==> config.mk <==
export PLATFORM = asap7
export DESIGN_NAME = alu_sequencer
export DESIGN_NICKNAME = d
export VERILOG_FILES = /design/src/rtl/alu_sequencer.sv
export SDC_FILE = /design/constraint.sdc
export NUM_CORES = 2
export LEC_CHECK = 0
export BUFFER_PORTS_ARGS = -buffer_cell BUFx4_ASAP7_75t_R
export CELL_PAD_IN_SITES_DETAIL_PLACEMENT = 0
export CELL_PAD_IN_SITES_GLOBAL_PLACEMENT = 1
export CORE_AREA = 1 1 40.6 40.8
export CORNER = BC
export CTS_CLUSTER_SIZE = 24
export DETAILED_ROUTE_END_ITERATION = 7
export DIE_AREA = 0 0 41.6 41.8
export GPL_TIMING_DRIVEN = 0
export PLACE_DENSITY_LB_ADDON = 0.12
export SYNTH_ARGS = -nofsm -noshare
export SYNTH_HDL_FRONTEND = slang
export SYNTH_SLANG_ARGS = --single-unit
==> constraint.sdc <==
# times in ps, capacitances in fF
create_clock -name clk -period 1510 [get_ports clk]
set_input_delay 75.5 -clock clk [delete_from_list [all_inputs] [get_ports clk]]
set_output_delay 75.5 -clock clk [all_outputs]
set_load 2 [all_outputs]
==> src/rtl/alu_sequencer.sv <==
// Sequences one matrix-ALU operation per start: latches operands, drives the ALU,
// waits a fixed settle time or for alu_done, then captures result/overflow/error.
module alu_sequencer #(
    parameter int unsigned SETTLE  = 1,
    parameter int unsigned TIMEOUT = 255
) (
    input  logic         clk,
    input  logic         rst,
    input  logic         start,
    input  logic [2:0]   opcode_in,
    input  logic [7:0]   scalar_in,
    input  logic [199:0] A_in,
    input  logic [199:0] B_in,
    output logic [199:0] alu_A,
    output logic [199:0] alu_B,
    output logic [7:0]   alu_f,
    output logic [2:0]   alu_opcode,
    input  logic [199:0] alu_C,
    input  logic         alu_ovf,
    input  logic         alu_done,
    output logic         busy,
    output logic         done,
    output logic [199:0] result,
    output logic         overflow_flag,
    output logic         error
);

    localparam logic [7:0] SettleLast  = 8'(SETTLE - 1);
    localparam logic [7:0] TimeoutLast = 8'(TIMEOUT - 1);

    typedef enum logic [1:0] {
        StIdle = 2'b00,
        StExec = 2'b01,
        StDone = 2'b10
    } state_e;

    state_e       state_q, state_d;
    logic [7:0]   cnt_q, cnt_d;
    logic [199:0] a_q, a_d;
    logic [199:0] b_q, b_d;
    logic [7:0]   f_q, f_d;
    logic [2:0]   op_q, op_d;
    logic [199:0] result_q, result_d;
    logic         ovf_q, ovf_d;
    logic         err_q, err_d;
    logic         is_multi;

    // Opcodes 011 (mul) and 111 (determinant) complete on alu_done.
    assign is_multi = op_q[1] & op_q[0];

    always_ff @(posedge clk or posedge rst) begin
        if (rst) begin
            state_q  <= StIdle;
            cnt_q    <= 8'd0;
            a_q      <= '0;
            b_q      <= '0;
            f_q      <= 8'd0;
            op_q     <= 3'b000;
            result_q <= '0;
            ovf_q    <= 1'b0;
            err_q    <= 1'b0;
        end else begin
            state_q  <= state_d;
            cnt_q    <= cnt_d;
            a_q      <= a_d;
            b_q      <= b_d;
            f_q      <= f_d;
            op_q     <= op_d;
            result_q <= result_d;
            ovf_q    <= ovf_d;
            err_q    <= err_d;
        end
    end

    always_comb begin
        state_d  = state_q;
        cnt_d    = cnt_q;
        a_d      = a_q;
        b_d      = b_q;
        f_d      = f_q;
        op_d     = op_q;
        result_d = result_q;
        ovf_d    = ovf_q;
        err_d    = err_q;
        case (state_q)
            StIdle: begin
                if (start) begin
                    a_d      = A_in;
                    b_d      = B_in;
                    f_d      = scalar_in;
                    op_d     = opcode_in;
                    result_d = '0;
                    ovf_d    = 1'b0;
                    err_d    = 1'b0;
                    cnt_d    = 8'd0;
                    if (opcode_in == 3'b000) begin
                        err_d   = 1'b1;
                        state_d = StDone;
                    end else begin
                        state_d = StExec;
                    end
                end
            end
            StExec: begin
                cnt_d = cnt_q + 8'd1;
                if (is_multi) begin
                    if (alu_done) begin
                        result_d = alu_C;
                        ovf_d    = alu_ovf;
                        state_d  = StDone;
                    end else if (cnt_q == TimeoutLast) begin
                        result_d = '0;
                        ovf_d    = 1'b0;
                        err_d    = 1'b1;
                        state_d  = StDone;
                    end
                end else if (cnt_q == SettleLast) begin
                    result_d = alu_C;
                    ovf_d    = alu_ovf;
                    state_d  = StDone;
                end
            end
            StDone: begin
                state_d = StIdle;
            end
            default: begin
                state_d = StIdle;
                cnt_d   = 8'd0;
            end
        endcase
    end

    // The ALU only sees a real opcode while executing, so every operation is an opcode change.
    always_comb begin
        alu_A         = a_q;
        alu_B         = b_q;
        alu_f         = f_q;
        alu_opcode    = (state_q == StExec) ? op_q : 3'b000;
        busy          = (state_q == StExec) || (state_q == StDone);
        done          = (state_q == StDone);
        result        = result_q;
        overflow_flag = ovf_q;
        error         = err_q;
    end

endmodule
==> metrics.cfg <==
[run_status]
status = complete, no violations

[worst_setup_path]
slowest_stage = NAND2x1
path_buf_inv = 3
crit_type = reg2out
rr_startpoint = cnt_q[2]
worst-path-max-fanout = 10
cp.arrival_ps = 240
end_kind = primary output
crit_family = buffers and inverters
cp_cell_sequence = BUFx2, INVx1, NAND2x1, NOR2x1, BUFx4
crit_required_ps = 1435
r2r-end = result[86]
rrSetupSlack_ps = 1252
reg2reg_depth = 7
cp-startpoint = state_q[0]
startpoint_type = flip-flop
crit_path_max_incr_delay_ps = 43

[grt]
grt_max_degree = 58
grt_use_total_pct = 10.7
gr-total-overflow = 0
grt_pass1_vias = 29400
grt_pass1_wl_um = 21700

[logic_synthesis]
synth_cell_types = 23
ys_seq_elements = 623
yosysWarningCount = 1
synth_area_um2 = 402
synthCells = 2707
synth.avg_cell_area_um2 = 0.148
ys_seq_area_share_pct = 58.8

[die]
io_pins = 1231
rows = 147
die_width_um = 41.6
core-area_um2 = 1570
die-area_um2 = 1740
die_y_um = 41.8
start_util_pct = 25.6

[clock_tree]
cts_setup_buffers = 0
clock_latency_ps = 75
cts.sinks = 623
cts_resized = 0
root_buffer = BUFx8
ctsHtreeMaxLevel = 2
clk_pin_slew_worst_paths_ps = 14
cts_tree = done
cts_hold_buf = 1
numCtsBuffers = 38
clock_path_buffers = 3

[sta]
max_freq_mhz = 3170
rsz0062_at_grt = no
finalClockSkew_ps = 6.29
hold_viol_final = 0
setup_violations = 0
min_period_over_period_pct = 20.9
maxSlewHeadroom_pct = 62.8
min_period_ps = 316
maxSlewViolCount = 0
worst_pin_slew_ps = 119
whs_ps = 19.5

[detailed_routing]
vias = 32500
first_pass_iters = 5
drt_iter0_markers = 504
wl_um = 16100
routedWlPerCell_um = 3.22
drc = 0
via_per_inst = 6.50
ant_nets = 0

[power]
p_seq_share_pct = 30.6
p_int_mw = 2.18
p_sw_share_pct = 35.3
pwr-share-comb_pct = 54.4
powerDensity_nw_per_um2 = 5750
ir_drop_v = 0.00130
p_switching_mw = 1.19
power_frac_clock_pct = 15.0
p_leak_nw = 324

[layout]
drive_above_1_share_pct = 54.0
final_net_count = 5229
diodes = 0
layout.cells.non_filler = 5007
area_growth_syn_to_layout_pct = 45.5

[place]
hpwl_um = 13100
globalplace.congestion = 0.601
placement.io_buffers = 1230
post-place-cells = 4940

[hold_path]
min_to = op_q[1]
worstHoldStart = opcode_in[1]
hold_path.class = in2reg
min_path_cells = 2

[run]
max_cap_viol_count = 0

## power by group through the flow
stage | Clock (mW) | Sequential (mW) | Combinational, mW
final | 0.506 | 1.03 | 1.83
after CTS | 0.515 | 1.03 | 1.85
after global routing | 0.532 | 1.04 | 1.92
after global placement | 0 | 1.10 | 1.85
after floorplan | 0 | 1.07 | 1.13
after detailed placement | 0 | 1.04 | 1.85
## layer usage
layer  vias to the layer above  share of wire [%]  global-route usage, %  wire length [um]
M7                           -                  0                      0                 0
M6                           0             0.0062                      0                 1
M5                          16                 10                   6.61              1680
M4                         784                 18                   9.22              2910
M3                        2223                 38                   17.2              6080
M2                       17900                 34                   21.3              5430
M1                       11600                  -                      -                 -
## cells in the mapped netlist, drive strengths merged
master	number	area, um^2
BUF	183	14.0
OAI22	2	0.292
XNOR2	2	0.321
OR3	7	0.612
NAND2	8	0.700
AO21	207	20.7
AND4	202	20.6
AND5	1	0.117
OA21	415	42.4
AO32	3	0.350
AND3	3	0.262
OR4	4	0.408
OAI21	4	0.467
OR2	412	36.0
AND2	3	0.262
INV	619	27.1
AOI22	2	0.292
NOR2	6	0.525
DFFASRHQN	623	236
TIEHI	1	0.0437
## cell families (layout without fill, tap and decap cells)
kind of cell | Yosys count | count (layout) | synth area share (%)
buffers and inverters | 802 | 2112 | 10.2
AND/OR/NAND/NOR | 646 | 646 | 14.8
AO/OA/AOI/OAI | 633 | 633 | 16.1
XOR/XNOR | 2 | 2 | 0.0799
flip-flops | 623 | 623 | 58.8
other | 1 | 623 | 0.0109
## sequential cells by signal (all words and copies together), names as in the netlist
| name | flops |
|---|---|
| result | 200 |
| op_q | 3 |
| alu_A | 200 |
| state_q | 2 |
| error | 1 |
| cnt_q | 8 |
| alu_B | 200 |
| overflow_flag | 1 |
| alu_f | 8 |
## how the worst max path moves through the flow
stage                     slack [ps]            end  cells after the start
after floorplan                  233       alu_A[0]                      1
after global placement          -308     result[51]                      2
after detailed placement        1193     result[77]                      8
after CTS                       1185  alu_opcode[2]                      5
after global routing            1178  alu_opcode[0]                      5
final                           1194  alu_opcode[2]                      5
## metrics by stage
stage / utilization (%) / instance area (um^2) / setup slack [ps] / setup TNS, ps / total power, mW
after floorplan: - / 429 / 233 / 0 / 2.20
after global placement: 36.0 / 565 / -308 / -130031 / 2.94
after detailed placement: 36.3 / 569 / 1193 / 0 / 2.89
after CTS: 37.3 / 585 / 1185 / 0 / 3.40
after global routing: 37.3 / 585 / 1178 / 0 / 3.49
final: 37.3 / 585 / 1194 / 0 / 3.36
## layout by cell type (no fill, tap or decap), types with 4 or more instances in the layout
cell,Yosys,routed
AND4x1,202,202
AO21x1,26,26
AO21x2,181,181
BUFx16f,0,49
BUFx2,140,151
BUFx3,42,42
BUFx4,0,1230
BUFx8,0,12
DFFASRHQNx1,623,623
INVx1,619,618
INVx3,0,4
NAND2x1,8,8
NOR2x1,6,6
OA21x2,415,415
OAI21x1,4,4
OR2x2,412,412
OR3x1,7,7
OR4x1,4,4
TIEHIx1,1,623
## area by class of cell
| cell class | count | area, um^2 |
|---|---|---|
| Multi-Input combinational cell | 1281 | 124 |
| Sequential cell | 623 | 236 |
| Inverter | 619 | 27.1 |
| Tie cell | 623 | 27.3 |
| Fill cell | 8229 | 984 |
| Buffer | 183 | 14.0 |
| Clock buffer | 59 | 14.6 |
| Timing Repair Buffer | 1244 | 130 |
| Tap cell | 368 | 10.7 |
| Clock inverter | 7 | 0.583 |
Note: power is estimated with default switching activity, not from simulation.
